This design was run with a modified .lib file in place of the original IHP SG13G2 PDK's. Gate delays, capacitances and power were changed (see the excerpt below), so these are not the results of the original IHP SG13G2. The PDK's .lef, .gds and wire RC files are unchanged.

--- config.mk ---
export PLATFORM = ihp-sg13g2
export DESIGN_NAME = force_wb_arbiter
export DESIGN_NICKNAME = d
export VERILOG_FILES = /design/src/rtl/md_wb_pkg.sv /design/src/rtl/wb_lane_fifo.sv /design/src/rtl/force_wb_arbiter.sv
export SDC_FILE = /design/constraint.sdc
export NUM_CORES = 2
export LEC_CHECK = 0
export BUFFER_PORTS_ARGS = -buffer_cell sg13g2_buf_2
export CAP_MARGIN = 0
export CELL_PAD_IN_SITES_DETAIL_PLACEMENT = 2
export CELL_PAD_IN_SITES_GLOBAL_PLACEMENT = 2
export CORE_MARGIN = 20
export CORE_UTILIZATION = 40
export DETAILED_ROUTE_END_ITERATION = 7
export LIB_FILES = /design/modified/sg13g2_stdcell_typ_1p20V_25C.lib
export PLACE_DENSITY = 0.8
export SLEW_MARGIN = 10
export SYNTH_ARGS = -nofsm -noshare
export SYNTH_HDL_FRONTEND = slang
export SYNTH_SLANG_ARGS = --single-unit
--- constraint.sdc ---
create_clock -name clk -period 3.1 [get_ports clk]
set_input_delay 0.62 -clock clk [delete_from_list [all_inputs] [get_ports clk]]
set_output_delay 0.62 -clock clk [all_outputs]
set_load 0.02 [all_outputs]
--- src/rtl/md_wb_pkg.sv ---
// Shared types and widths for the force-cache writeback path.
// An entry carries a full particle ID plus three raw single-precision force components.
package md_wb_pkg;

    localparam int DATA_WIDTH        = 32;
    localparam int PARTICLE_ID_WIDTH = 20;
    localparam int CELL_ID_WIDTH     = 3;
    localparam int ID_WIDTH          = 3 * CELL_ID_WIDTH + PARTICLE_ID_WIDTH;

    localparam logic [CELL_ID_WIDTH-1:0] CELL_1 = 3'd1;
    localparam logic [CELL_ID_WIDTH-1:0] CELL_2 = 3'd2;
    localparam logic [CELL_ID_WIDTH-1:0] CELL_3 = 3'd3;

    typedef struct packed {
        logic [3*CELL_ID_WIDTH-1:0]   cell_id;
        logic [PARTICLE_ID_WIDTH-1:0] particle;
    } full_id_t;

    typedef struct packed {
        full_id_t              id;
        logic [DATA_WIDTH-1:0] fx;
        logic [DATA_WIDTH-1:0] fy;
        logic [DATA_WIDTH-1:0] fz;
    } wb_entry_t;

    typedef enum logic [1:0] {
        IDLE   = 2'd0,
        ACTIVE = 2'd1,
        DONE   = 2'd2
    } wb_state_e;

endpackage

--- src/rtl/wb_lane_fifo.sv ---
// Per-accumulator lane FIFO. A push into a full FIFO only lands when a pop frees a slot on the
// same edge; otherwise the entry is dropped and the parent records the overflow.
module wb_lane_fifo
    import md_wb_pkg::*;
#(
    parameter int DEPTH = 2
) (
    input  logic      clk,
    input  logic      rst_n,
    input  logic      push_i,
    input  logic      pop_i,
    input  wb_entry_t data_i,
    output wb_entry_t data_o,
    output logic      full_o,
    output logic      empty_o
);

    localparam int AW = $clog2(DEPTH);

    wb_entry_t      mem_q [DEPTH];
    logic [AW:0]    wrPtr_q;
    logic [AW:0]    rdPtr_q;
    logic           doPush;
    logic           doPop;

    // Pointers carry one wrap bit so full and empty are distinguishable.
    assign empty_o = (wrPtr_q == rdPtr_q);
    assign full_o  = (wrPtr_q == {~rdPtr_q[AW], rdPtr_q[AW-1:0]});
    assign doPop   = pop_i & ~empty_o;
    assign doPush  = push_i & (~full_o | doPop);
    assign data_o  = mem_q[rdPtr_q[AW-1:0]];

    always_ff @(posedge clk or negedge rst_n) begin
        if (!rst_n) begin
            wrPtr_q <= '0;
            rdPtr_q <= '0;
        end else begin
            if (doPush) wrPtr_q <= wrPtr_q + 1'b1;
            if (doPop)  rdPtr_q <= rdPtr_q + 1'b1;
        end
    end

    always_ff @(posedge clk) begin
        if (doPush) mem_q[wrPtr_q[AW-1:0]] <= data_i;
    end

endmodule

--- src/rtl/force_wb_arbiter.sv ---
// Serialises accumulated-force pulses from all accumulator lanes onto the force-cache writeback
// port through a round-robin arbiter and a registered valid/ready stage; tracks batch completion.
module force_wb_arbiter
    import md_wb_pkg::*;
#(
    parameter  int NUM_ACC      = 7,
    parameter  int FIFO_DEPTH   = 2,
    parameter  int QUIET_CYCLES = 4,
    localparam int SRC_W        = $clog2(NUM_ACC)
) (
    input  logic                          clk,
    input  logic                          rst_n,
    input  logic [NUM_ACC-1:0]            in_acc_valid,
    input  logic [NUM_ACC*ID_WIDTH-1:0]   in_acc_id,
    input  logic [NUM_ACC*DATA_WIDTH-1:0] in_acc_force_x,
    input  logic [NUM_ACC*DATA_WIDTH-1:0] in_acc_force_y,
    input  logic [NUM_ACC*DATA_WIDTH-1:0] in_acc_force_z,
    input  logic [NUM_ACC-1:0]            in_start_wb,
    output logic                          out_wb_valid,
    input  logic                          in_wb_ready,
    output logic [ID_WIDTH-1:0]           out_wb_id,
    output logic [DATA_WIDTH-1:0]         out_wb_force_x,
    output logic [DATA_WIDTH-1:0]         out_wb_force_y,
    output logic [DATA_WIDTH-1:0]         out_wb_force_z,
    output logic [SRC_W-1:0]              out_wb_src,
    output logic                          out_batch_done,
    output logic [7:0]                    out_batch_count,
    output logic [NUM_ACC-1:0]            out_overflow
);

    wb_entry_t            laneIn   [NUM_ACC];
    wb_entry_t            laneHead [NUM_ACC];
    logic [NUM_ACC-1:0]   laneFull;
    logic [NUM_ACC-1:0]   laneEmpty;
    logic [NUM_ACC-1:0]   lanePop;

    logic                 outValid_q;
    wb_entry_t            outEntry_q;
    logic [SRC_W-1:0]     outSrc_q;
    logic [SRC_W-1:0]     rrPtr_q;
    logic [NUM_ACC-1:0]   overflow_q;

    logic                 grantValid;
    logic [SRC_W-1:0]     grantIdx;
    logic [SRC_W-1:0]     nextRr;
    int                   scanLane;
    logic                 loadEn;
    logic                 doLoad;

    wb_state_e            state_q, state_d;
    logic [7:0]           count_q, count_d;
    logic [3:0]           quiet_q, quiet_d;
    logic                 startPrev_q;
    logic                 startEdge;
    logic                 quietCond;
    logic                 accept;

    for (genvar g = 0; g < NUM_ACC; g++) begin : gLane
        assign laneIn[g] = {in_acc_id[g*ID_WIDTH +: ID_WIDTH],
                            in_acc_force_x[g*DATA_WIDTH +: DATA_WIDTH],
                            in_acc_force_y[g*DATA_WIDTH +: DATA_WIDTH],
                            in_acc_force_z[g*DATA_WIDTH +: DATA_WIDTH]};

        wb_lane_fifo #(.DEPTH(FIFO_DEPTH)) uFifo (
            .clk     (clk),
            .rst_n   (rst_n),
            .push_i  (in_acc_valid[g]),
            .pop_i   (lanePop[g]),
            .data_i  (laneIn[g]),
            .data_o  (laneHead[g]),
            .full_o  (laneFull[g]),
            .empty_o (laneEmpty[g])
        );
    end

    // Scan lanes starting at the round-robin pointer; the first non-empty head wins.
    always_comb begin
        grantValid = 1'b0;
        grantIdx   = '0;
        scanLane   = 0;
        for (int k = 0; k < NUM_ACC; k++) begin
            scanLane = (int'(rrPtr_q) + k) % NUM_ACC;
            if (!grantValid && !laneEmpty[scanLane]) begin
                grantValid = 1'b1;
                grantIdx   = SRC_W'(scanLane);
            end
        end
    end

    assign loadEn = ~outValid_q | in_wb_ready;
    assign doLoad = loadEn & grantValid;
    assign nextRr = (grantIdx == SRC_W'(NUM_ACC - 1)) ? '0 : grantIdx + 1'b1;

    always_comb begin
        lanePop = '0;
        if (doLoad) lanePop[grantIdx] = 1'b1;
    end

    always_ff @(posedge clk or negedge rst_n) begin
        if (!rst_n) begin
            outValid_q <= 1'b0;
            outEntry_q <= '0;
            outSrc_q   <= '0;
            rrPtr_q    <= '0;
            overflow_q <= '0;
        end else begin
            if (loadEn) begin
                outValid_q <= grantValid;
                if (grantValid) begin
                    outEntry_q <= laneHead[grantIdx];
                    outSrc_q   <= grantIdx;
                    rrPtr_q    <= nextRr;
                end
            end
            overflow_q <= overflow_q | (in_acc_valid & laneFull & ~lanePop);
        end
    end

    assign startEdge = (|in_start_wb) & ~startPrev_q;
    assign quietCond = (&laneEmpty) & ~outValid_q & ~(|in_acc_valid);
    assign accept    = outValid_q & in_wb_ready;

    // The quiet counter is compared before it can advance, so DONE follows one cycle after it fills.
    always_comb begin
        state_d = state_q;
        count_d = count_q;
        quiet_d = quiet_q;
        unique case (state_q)
            IDLE: begin
                if (startEdge) begin
                    state_d = ACTIVE;
                    count_d = '0;
                    quiet_d = '0;
                end
            end
            ACTIVE: begin
                if (accept && count_q != 8'hFF) count_d = count_q + 8'd1;
                if (quiet_q == 4'(QUIET_CYCLES)) begin
                    state_d = DONE;
                    quiet_d = '0;
                end else if (startEdge || !quietCond) begin
                    quiet_d = '0;
                end else begin
                    quiet_d = quiet_q + 4'd1;
                end
            end
            DONE: begin
                quiet_d = '0;
                if (startEdge) begin
                    state_d = ACTIVE;
                    count_d = '0;
                end else begin
                    state_d = IDLE;
                end
            end
            default: state_d = IDLE;
        endcase
    end

    always_ff @(posedge clk or negedge rst_n) begin
        if (!rst_n) begin
            state_q     <= IDLE;
            count_q     <= '0;
            quiet_q     <= '0;
            startPrev_q <= 1'b0;
        end else begin
            state_q     <= state_d;
            count_q     <= count_d;
            quiet_q     <= quiet_d;
            startPrev_q <= |in_start_wb;
        end
    end

    assign out_wb_valid    = outValid_q;
    assign out_wb_id       = outEntry_q.id;
    assign out_wb_force_x  = outEntry_q.fx;
    assign out_wb_force_y  = outEntry_q.fy;
    assign out_wb_force_z  = outEntry_q.fz;
    assign out_wb_src      = outSrc_q;
    assign out_batch_done  = (state_q == DONE);
    assign out_batch_count = count_q;
    assign out_overflow    = overflow_q;

endmodule
--- ihp-sg13g2_excerpts/config.mk ---
# From ihp-sg13g2/config.mk (excerpt)
# The design's config.mk overrides what is set with ?=.
export DONT_USE_CELLS += \
sg13g2_lgcp_1 \
sg13g2_sighold \
sg13g2_slgcp_1 \
sg13g2_dfrbp_2
export CORE_MARGIN ?= 17.5
export PLACE_DENSITY ?= 0.65
export MIN_ROUTING_LAYER    ?= Metal2
export MAX_ROUTING_LAYER    ?= Metal5
--- ihp-sg13g2_excerpts/tech.lef ---
# From ihp-sg13g2/lef/sg13g2_tech.lef (excerpt)
LAYER Metal1
  TYPE ROUTING ;
  DIRECTION HORIZONTAL ;
  PITCH 0.42 ;
  WIDTH 0.16 ;
END Metal1
LAYER Metal2
  TYPE ROUTING ;
  DIRECTION VERTICAL ;
  PITCH 0.48 ;
  WIDTH 0.20 ;
END Metal2
LAYER Metal3
  TYPE ROUTING ;
  DIRECTION HORIZONTAL ;
  PITCH 0.42 ;
  WIDTH 0.20 ;
END Metal3
LAYER Metal4
  TYPE ROUTING ;
  DIRECTION VERTICAL ;
  PITCH 0.48 ;
  WIDTH 0.20 ;
END Metal4
LAYER Metal5
  TYPE ROUTING ;
  DIRECTION HORIZONTAL ;
  PITCH 0.42 ;
  WIDTH 0.20 ;
END Metal5
# From ihp-sg13g2/lef/sg13g2_stdcell.lef (excerpt)
SITE CoreSite
  CLASS CORE ;
  SIZE 0.48 BY 3.78 ;
END CoreSite
--- ihp-sg13g2_excerpts/setRC.tcl ---
# From ihp-sg13g2/setRC.tcl (excerpt)
# kohm/um and pF/um, for estimates until the routed wires are extracted.
set_layer_rc -layer Metal2 -resistance 2.53519E-03 -capacitance 1.69121E-04
set_layer_rc -layer Metal3 -resistance 1.54329E-03 -capacitance 1.82832E-04
set_layer_rc -layer Metal4 -resistance 6.31424E-04 -capacitance 1.66454E-04
set_layer_rc -layer Metal5 -resistance 6.84051E-04 -capacitance 8.57431E-05
set_wire_rc -signal -resistance 2.07259E-03 -capacitance 1.73072E-04
set_wire_rc -clock -resistance 2.48603E-03 -capacitance 1.44812E-04
--- ihp-sg13g2_excerpts/modified/cells.lib ---
/* Modified .lib (not the original IHP SG13G2 values) */
/* An excerpt, not the whole library; the values are the modified ones that the flow read. Cells:
   for some kinds of gate, the type with the most instances after synthesis. Some cells of the worst
   setup path after layout are included. Delay tables are given for some arcs of that path, cut to
   the rows and columns near its slews and loads. Of an arc's conditions, only those that set its
   delay on the path are kept. Further tables are examples, with their first few index points only.
   Everything else is left out. */
/* /design/modified/sg13g2_stdcell_typ_1p20V_25C.lib (modified) */
library (sg13g2_stdcell_typ_1p20V_25C) {
  delay_model : table_lookup;
  capacitive_load_unit (1,pf);
  leakage_power_unit : "1pW";
  time_unit : "1ns";
  voltage_unit : "1V";
  input_threshold_pct_fall : 50;
  input_threshold_pct_rise : 50;
  nom_voltage : 1.2;
  output_threshold_pct_fall : 50;
  output_threshold_pct_rise : 50;
  slew_lower_threshold_pct_fall : 20;
  slew_lower_threshold_pct_rise : 20;
  slew_upper_threshold_pct_fall : 80;
  slew_upper_threshold_pct_rise : 80;
  power_lut_template (POWER_7x7ds1) {
    variable_1 : input_transition_time;
    variable_2 : total_output_net_capacitance;
  }
  lu_table_template (TIMING_DELAY_7x7ds1) {
    variable_1 : input_net_transition;
    variable_2 : total_output_net_capacitance;
  }
  power_lut_template (passive_POWER_7x1ds1) {
    variable_1 : input_transition_time;
  }
  cell (sg13g2_a21oi_1) {
    area : 9.072;
    cell_leakage_power : 109.898;
    pin (Y) {
      direction : "output";
      function : "!((A1*A2)+B1)";
    }
    pin (A1) {
      direction : "input";
      capacitance : 0.00265225;
    }
    pin (A2) {
      direction : "input";
      capacitance : 0.00268355;
    }
    pin (B1) {
      direction : "input";
      capacitance : 0.0025329;
    }
  }
  cell (sg13g2_a21oi_2) {
    area : 14.5152;
    pin (Y) {
      direction : "output";
      function : "!((A1*A2)+B1)";
      timing () {
        related_pin : "A2";
        timing_sense : negative_unate;
        timing_type : combinational;
        cell_rise (TIMING_DELAY_7x7ds1) {
          index_1 ("0.0186, 0.0966");
          index_2 ("0.001, 0.0468");
          values ( \
            "0.0372266, 0.135578", \
            "0.0573405, 0.159765" \
          );
        }
      }
    }
    pin (A1) {
      direction : "input";
      capacitance : 0.00511548;
    }
    pin (A2) {
      direction : "input";
      capacitance : 0.00535065;
    }
    pin (B1) {
      direction : "input";
      capacitance : 0.0049633;
    }
  }
  cell (sg13g2_and2_1) {
    area : 9.072;
    cell_leakage_power : 140.362;
    pin (X) {
      direction : "output";
      function : "(A*B)";
    }
    pin (A) {
      direction : "input";
      capacitance : 0.00185607;
    }
    pin (B) {
      direction : "input";
      capacitance : 0.00185137;
    }
  }
  cell (sg13g2_and4_1) {
    area : 14.5152;
    pin (X) {
      direction : "output";
      function : "(A*B*C*D)";
      timing () {
        related_pin : "D";
        timing_sense : positive_unate;
        timing_type : combinational;
        cell_rise (TIMING_DELAY_7x7ds1) {
          index_1 ("0.0966, 0.174, 0.3294");
          index_2 ("0.001, 0.0234");
          values ( \
            "0.139124, 0.208204", \
            "0.156162, 0.22611", \
            "0.182357, 0.254555" \
          );
        }
      }
    }
    pin (A) {
      direction : "input";
      capacitance : 0.00172993;
    }
    pin (B) {
      direction : "input";
      capacitance : 0.00182193;
    }
    pin (C) {
      direction : "input";
      capacitance : 0.00181857;
    }
    pin (D) {
      direction : "input";
      capacitance : 0.00182438;
    }
  }
  cell (sg13g2_buf_1) {
    area : 7.2576;
    cell_leakage_power : 133.484;
    pin (X) {
      direction : "output";
      function : "A";
      timing () {
        related_pin : "A";
        timing_sense : positive_unate;
        timing_type : combinational;
        cell_rise (TIMING_DELAY_7x7ds1) {
          index_1 ("0.0186, 0.0966, 0.174, 0.3294");
          index_2 ("0.039, 0.0648, 0.108");
          values ( \
            "0.170013, 0.246976, 0.375537", \
            "0.206376, 0.283218, 0.411976", \
            "0.229347, 0.306319, 0.434904", \
            "0.263419, 0.340043, 0.468477" \
          );
        }
      }
    }
    pin (A) {
      direction : "input";
      capacitance : 0.00235393;
    }
  }
  cell (sg13g2_dfrbpq_1) {
    area : 48.9888;
    cell_leakage_power : 678.986;
    pin (Q) {
      direction : "output";
      function : "IQ";
      timing () {
        related_pin : "CLK";
        timing_sense : non_unate;
        timing_type : rising_edge;
        cell_fall (TIMING_DELAY_7x7ds1) {
          index_1 ("0.0186, 0.0966, 0.174");
          index_2 ("0.001, 0.0234, 0.039, 0.0648");
          values ( \
            "0.175885, 0.238395, 0.277853, 0.342979", \
            "0.218759, 0.281412, 0.321027, 0.386119", \
            "0.247582, 0.310202, 0.349774, 0.414845" \
          );
        }
      }
    }
    pin (CLK) {
      direction : "input";
      capacitance : 0.00285277;
      internal_power () {
        rise_power (passive_POWER_7x1ds1) {
          index_1 ("0.0186, 0.0966, 0.174");
          values ( \
            "0.00729089, 0.00703593, 0.00705335" \
          );
        }
      }
    }
    pin (D) {
      direction : "input";
      capacitance : 0.00146221;
    }
    pin (RESET_B) {
      direction : "input";
      capacitance : 0.00523926;
    }
    ff (IQ,IQN) {
      clear : "RESET_B'";
      clocked_on : "CLK";
      next_state : "D";
    }
  }
  cell (sg13g2_inv_1) {
    area : 5.4432;
    cell_leakage_power : 66.7834;
    pin (Y) {
      direction : "output";
      function : "!(A)";
      timing () {
        related_pin : "A";
        timing_sense : negative_unate;
        timing_type : combinational;
        cell_rise (TIMING_DELAY_7x7ds1) {
          index_1 ("0.0186, 0.0966");
          index_2 ("0.001, 0.0234");
          values ( \
            "0.0127501, 0.0526361", \
            "0.0246967, 0.078975" \
          );
        }
      }
    }
    pin (A) {
      direction : "input";
      capacitance : 0.00286745;
    }
  }
  cell (sg13g2_mux2_1) {
    area : 18.144;
    cell_leakage_power : 468.044;
    pin (X) {
      direction : "output";
      function : "(!S*A0)+(S*A1)";
      timing () {
        related_pin : "S";
        timing_sense : negative_unate;
        timing_type : combinational;
        when : "(A0 * !A1)";
        cell_fall (TIMING_DELAY_7x7ds1) {
          index_1 ("0.174, 0.3294");
          index_2 ("0.001, 0.0234, 0.039");
          values ( \
            "0.15268, 0.204731, 0.233485", \
            "0.176788, 0.228913, 0.257588" \
          );
        }
      }
      internal_power () {
        related_pin : "S";
        rise_power (POWER_7x7ds1) {
          index_1 ("0.0186, 0.0966, 0.174");
          index_2 ("0.001, 0.0234");
          values ( \
            "0.00780602, 0.00813334", \
            "0.00772747, 0.00803819", \
            "0.00770064, 0.00795047" \
          );
        }
      }
    }
    pin (A0) {
      direction : "input";
      capacitance : 0.00219663;
    }
    pin (A1) {
      direction : "input";
      capacitance : 0.00227884;
    }
    pin (S) {
      direction : "input";
      capacitance : 0.00398974;
    }
  }
  cell (sg13g2_nand2_1) {
    area : 7.2576;
    cell_leakage_power : 160.866;
    pin (Y) {
      direction : "output";
      function : "!(A*B)";
      internal_power () {
        related_pin : "B";
        rise_power (POWER_7x7ds1) {
          index_1 ("0.0186, 0.0966");
          index_2 ("0.001, 0.0234");
          values ( \
            "0.0010358, 0.00111414", \
            "0.000954796, 0.00104186" \
          );
        }
      }
    }
    pin (A) {
      direction : "input";
      capacitance : 0.00277049;
    }
    pin (B) {
      direction : "input";
      capacitance : 0.002859;
    }
  }
  cell (sg13g2_nand3b_1) {
    area : 12.7008;
    pin (Y) {
      direction : "output";
      function : "!(!A_N*B*C)";
      timing () {
        related_pin : "B";
        timing_sense : negative_unate;
        timing_type : combinational;
        cell_rise (TIMING_DELAY_7x7ds1) {
          index_1 ("0.0186, 0.0966");
          index_2 ("0.0234, 0.039");
          values ( \
            "0.0736637, 0.107965", \
            "0.107923, 0.14314" \
          );
        }
      }
    }
    pin (A_N) {
      direction : "input";
      capacitance : 0.00213366;
    }
    pin (B) {
      direction : "input";
      capacitance : 0.00285417;
    }
    pin (C) {
      direction : "input";
      capacitance : 0.00287025;
    }
  }
  cell (sg13g2_nor2_1) {
    area : 7.2576;
    cell_leakage_power : 128.531;
    pin (Y) {
      direction : "output";
      function : "!(A+B)";
      timing () {
        related_pin : "B";
        timing_sense : negative_unate;
        timing_type : combinational;
        cell_fall (TIMING_DELAY_7x7ds1) {
          index_1 ("0.0186, 0.0966, 0.174");
          index_2 ("0.001, 0.0234");
          values ( \
            "0.0166734, 0.0560429", \
            "0.0328293, 0.0910336", \
            "0.0414531, 0.117159" \
          );
        }
      }
    }
    pin (A) {
      direction : "input";
      capacitance : 0.00273661;
    }
    pin (B) {
      direction : "input";
      capacitance : 0.00262715;
    }
  }
  cell (sg13g2_o21ai_1) {
    area : 9.072;
    cell_leakage_power : 210.222;
    pin (Y) {
      direction : "output";
      function : "!((A1+A2)*B1)";
      timing () {
        related_pin : "A1";
        timing_sense : negative_unate;
        timing_type : combinational;
        cell_rise (TIMING_DELAY_7x7ds1) {
          index_1 ("0.174, 0.3294");
          index_2 ("0.001, 0.0234");
          values ( \
            "0.0876907, 0.218499", \
            "0.107939, 0.257581" \
          );
        }
      }
    }
    pin (A1) {
      direction : "input";
      capacitance : 0.00246123;
    }
    pin (A2) {
      direction : "input";
      capacitance : 0.00243864;
    }
    pin (B1) {
      direction : "input";
      capacitance : 0.00234303;
    }
  }
  cell (sg13g2_or3_1) {
    area : 12.7008;
    cell_leakage_power : 193.858;
    pin (X) {
      direction : "output";
      function : "(A+B+C)";
      timing () {
        related_pin : "A";
        timing_sense : positive_unate;
        timing_type : combinational;
        cell_rise (TIMING_DELAY_7x7ds1) {
          index_1 ("0.0186, 0.0966");
          index_2 ("0.001, 0.0234, 0.039");
          values ( \
            "0.0432528, 0.088572, 0.117858", \
            "0.0706461, 0.11623, 0.145488" \
          );
        }
      }
    }
    pin (A) {
      direction : "input";
      capacitance : 0.00181596;
    }
    pin (B) {
      direction : "input";
      capacitance : 0.00176934;
    }
    pin (C) {
      direction : "input";
      capacitance : 0.00168216;
    }
  }
  cell (sg13g2_tiehi) {
    area : 7.2576;
    cell_leakage_power : 83.0345;
    pin (L_HI) {
      direction : "output";
      function : "1";
    }
  }
  cell (sg13g2_xnor2_1) {
    area : 14.5152;
    cell_leakage_power : 377.848;
    pin (Y) {
      direction : "output";
      function : "!(A^B)";
      timing () {
        related_pin : "A";
        timing_sense : non_unate;
        timing_type : combinational;
        cell_rise (TIMING_DELAY_7x7ds1) {
          index_1 ("0.0186, 0.0966");
          index_2 ("0.001, 0.0234");
          values ( \
            "0.0353575, 0.12117", \
            "0.0532596, 0.142079" \
          );
        }
      }
    }
    pin (A) {
      direction : "input";
      capacitance : 0.00567801;
    }
    pin (B) {
      direction : "input";
      capacitance : 0.00513919;
    }
  }
}
The following results are with the modified .lib, not the original.
The excerpt's cells in the synthesized netlist
- instances and area (cell ; number ; area of all instances (sq um)):
    mux2_1 ; 2514 ; 45614.0
    dfrbpq_1 ; 1932 ; 94646.4
    nand2_1 ; 419 ; 3040.9
    a21oi_1 ; 280 ; 2540.2
    and2_1 ; 268 ; 2431.3
    buf_1 ; 213 ; 1545.9
    o21ai_1 ; 50 ; 453.6
    nor2_1 ; 40 ; 290.3
    xnor2_1 ; 28 ; 406.4
    inv_1 ; 21 ; 114.3
    a21oi_2 ; 8 ; 116.1
    nand3b_1 ; 4 ; 50.8
    or3_1 ; 4 ; 50.8
    and4_1 ; 3 ; 43.5
    tiehi ; 1 ; 7.3
    types not in the excerpt (23) ; 1003 ; 14050.3
    all cells ; 6788 ; 165402.1

Cell delays on the worst setup path of the routed design
Loads are pin plus wire capacitance. Wire resistance can move a delay away from a plain table lookup.
- kind: reg-to-reg
- launch clock arrival: 0.5162 ns
- arc by arc (cell ; arc ; edges ; wire delay to the input (ns) ; input transition (ns) ; load capacitance (pF) ; cell delay (ns)):
    dfrbpq_1 ; CLK->Q ; rise->fall ; 0.0000 ; 0.0347 ; 0.0326 ; 0.2703
    buf_2 ; A->X ; fall->fall ; 0.0005 ; 0.1202 ; 0.0451 ; 0.1767
    buf_2 ; A->X ; fall->fall ; 0.0009 ; 0.0888 ; 0.0159 ; 0.1220
    nand3b_1 ; B->Y ; fall->rise ; 0.0002 ; 0.0406 ; 0.0268 ; 0.0904
    a21oi_1 ; B1->Y ; rise->fall ; 0.0010 ; 0.1025 ; 0.0030 ; 0.0378
    a221oi_1 ; C1->Y ; fall->rise ; 0.0000 ; 0.0482 ; 0.0248 ; 0.1823
    and4_1 ; D->X ; rise->rise ; 0.0009 ; 0.2646 ; 0.0084 ; 0.1950
    nand3b_1 ; C->Y ; rise->fall ; 0.0001 ; 0.0505 ; 0.0403 ; 0.2441
    o21ai_1 ; A1->Y ; fall->rise ; 0.0013 ; 0.2820 ; 0.0165 ; 0.2011
    nor2_1 ; B->Y ; rise->fall ; 0.0002 ; 0.1637 ; 0.0069 ; 0.0595
    a221oi_1 ; B2->Y ; fall->rise ; 0.0001 ; 0.0473 ; 0.0301 ; 0.2752
    nor2_2 ; B->Y ; rise->fall ; 0.0008 ; 0.3113 ; 0.0200 ; 0.1007
    a21oi_2 ; A2->Y ; fall->rise ; 0.0004 ; 0.0762 ; 0.0292 ; 0.1141
    buf_8 ; A->X ; rise->rise ; 0.0008 ; 0.1074 ; 0.0975 ; 0.1424
    buf_1 ; A->X ; rise->rise ; 0.0008 ; 0.0670 ; 0.0411 ; 0.1980
    buf_1 ; A->X ; rise->rise ; 0.0015 ; 0.1846 ; 0.0425 ; 0.2415
    mux2_1 ; S->X ; rise->fall ; 0.0007 ; 0.1909 ; 0.0058 ; 0.1664
- arrival time: 3.3440 ns
- data required time: 3.4761 ns
- path slack: 0.1321 ns

The following results are with the modified .lib, not the original.
==> flow_metrics.tcl <==
set metrics [dict create \
    path_class "register to register" \
    cts_tree "done" \
    ff2ff_path_depth 16 \
    overflow 0 \
    outcome "finished, violations left" \
    synth_area_per_cell_sq_um 24.37 \
    design.core.area_sq_um 410600 \
    use_metal4_pct 0.4525 \
    synth_area_sq_um 165400 \
    grt_busiest_layer "Metal2" \
    rr_startpoint "rrPtr_q[0]" \
    die-area_sq_um 466600 \
    cts.path.max_buffers 4 \
    violations "fanout limit" \
    clkLatencyLatePin_ns 0.52 \
    worst-r2r-setup-slack_ns 0.13 \
    min_period_ns 2.968 \
    nWellTaps 0 \
    cp-start-kind "register" \
    crit_arrival_ns 3.34 \
    cts_inserted_buffers 323 \
    setup_tns_ns 0 \
    final_cell_mix "2514 x mux2_1, 1932 x dfrbpq_1, 1750 x tiehi" \
    row_count 169 \
    maxSlewHeadroom_pct 76.76 \
    syn_inst 6788 \
    yosysSeqAreaShare_pct 57.22 \
    max_stage_delay_ns 0.28 \
    cts.clk_slew.worst_paths_ns 0.03 \
    synthFlopType "dfrbpq_1" \
    wl_per_cell_um 46.79 \
    path_max_fanout 8 \
    crit_path_end_kind "register" \
    crit_path_top_delay_cell "a221oi_1" \
    dr.pass1.iters 5 \
    fin_util_pct 49.25 \
    first_iter_violations 3142 \
    ant_nets 0 \
    holdBufCountCts 0 \
    gr-usage-metal2_pct 30.91 \
    drt-vias-per-instance 6.125 \
    path_cells "buf_2 -> buf_2 -> nand3b_1 -> a21oi_1 -> a221oi_1 -> and4_1 -> nand3b_1 -> o21ai_1 -> nor2_1 -> a221oi_1 -> nor2_2 -> a21oi_2 -> buf_8 -> buf_1 -> buf_1 -> mux2_1" \
    cp.required_ns 3.48 \
    tightest_slew_ns 0.5826 \
    grt_pass1_vias 69410 \
    yosys_warnings 1 \
    io_buffers 1036 \
    die_h_um 683.1 \
    dp_slack_ns 0.06966 \
    layout_commonest_cell "mux2_1" \
    hold_depth 2 \
    fin_crit_sh_pct 95.74 \
    layout-drive-gt1-share_pct 16.44 \
    place_congestion 0.5734 \
    synth.distinct_cells 38 \
    fp.dieW_um 683.1 \
    ys_ff_latch 1932 \
    metal3_usage_pct 20.57 \
    htreeDepth 6 \
    root_buffer "buf_16" \
    timing.final.ws_setup_ns 0.1321 \
    hp-start "out_overflow[1]" \
    clock_sinks 1932 \
    hpwl_um 389700 \
    crit_start "rrPtr_q[0]" \
    grt_max_degree 17 \
    area_delta_synth_final_pct 22.24 \
    max_cap_viol_count 0 \
    fin_nets 11070 \
    drc 0 \
    grt_first_pass_wirelength_um 658700 \
    worstHoldPathType "register to register" \
    setup_violations 0 \
    final_max_slew_viol_count 0 \
    cts_setup_buffers 0 \
    grt.total_usage_pct 12.75 \
    vias 62550 \
    clock_skew_ns 0.02365 \
    drt-total-wl_um 477800 \
    antenna_found_initial 41 \
    fmax_ghz 0.3369 \
    initial_utilization_pct 40.29 \
    hold_violations 0 \
    drv_fanout 3 \
    holdWs_ns 0.2917 \
    io_pins 1037 \
]
## cell usage after synthesis, types with 28 or more instances
master | n | share of area [%]
mux2_1 | 2514 | 28
dfrbpq_1 | 1932 | 57
nand2_1 | 419 | 1.8
a21oi_1 | 280 | 1.5
and2_1 | 268 | 1.5
a22oi_1 | 252 | 1.7
buf_1 | 213 | 0.93
buf_8 | 185 | 2.6
nand3_1 | 163 | 0.89
nand4_1 | 134 | 0.88
buf_2 | 110 | 0.60
o21ai_1 | 50 | 0.27
nor2_1 | 40 | 0.18
buf_16 | 28 | 0.77
xnor2_1 | 28 | 0.25
## worst max-delay path, delay by kind of cell, from the launching register on
kind,cells,cell delay (ns)
AOI/OAI and AO/OA,5,0.81
buffers and inverters,5,0.88
DFF,1,0.27
muxes,1,0.17
and+or+nand+nor,5,0.68
## final timing paths
kind | to
setup / recovery | gLane[6].uFifo.mem_q[1][9]
hold / removal | out_overflow[1]
setup reg to reg | gLane[6].uFifo.mem_q[1][9]
hold reg to reg | out_overflow[1]
max in group asynchronous | gLane[5].uFifo.wrPtr_q[1]
min in group asynchronous | out_wb_force_z[20]
## layer usage
layer	wire, um	vias up
Metal2	255200	30390
Metal5	476	-
Metal1	-	31020
Metal4	11710	61
Metal3	210400	1072
## timing repair
action / in CTS / in global routing
resized for setup: 0 / 14
setup endpoints to repair: 0 / 183
endpoints found under the hold margin: 0 / 0
## sequential cells by signal (all words and copies together) (netlist names), 3 cells and up
name                 flops
gLane.uFifo.mem_q     1750
gLane.uFifo.rdPtr_q     14
gLane.uFifo.wrPtr_q     14
out_batch_count          8
out_overflow             7
out_wb_force_x          32
out_wb_force_y          32
out_wb_force_z          32
out_wb_id               29
out_wb_src               3
quiet_q                  4
rrPtr_q                  3
## logic make-up after synthesis
group,count (synthesis),share of synthesized area (%)
DFF,1932,57.22
other,1,0.004388
and+or+nand+nor,1096,5.733
xor gates and xnor gates,36,0.3159
buffers and inverters,581,5.215
AOI/OAI and AO/OA,622,3.794
muxes,2520,27.72
## through the flow
stage               cells  area, sq um
floorplan            8537       178100
global placement     9852       186700
detailed placement   9853       186700
CTS                 10190       202100
global route        10190       202100
finish              10210       202200
## final cells by class
| cell class | count | area (sq um) |
|---|---|---|
| Sequential cell | 1932 | 94650 |
| Timing Repair Buffer | 1874 | 17170 |
| Fill cell | 23820 | 208400 |
| Antenna cell | 19 | 103.4 |
| Multi-Input combinational cell | 4274 | 62140 |
| Inverter | 23 | 128.8 |
| Tie cell | 1750 | 12700 |
| Clock buffer | 338 | 15310 |
| Clock inverter | 1 | 5.443 |
Power is left out: the tool's default activity adds up to more than one toggle a clock period on the data nets, which glitch-free logic cannot reach.
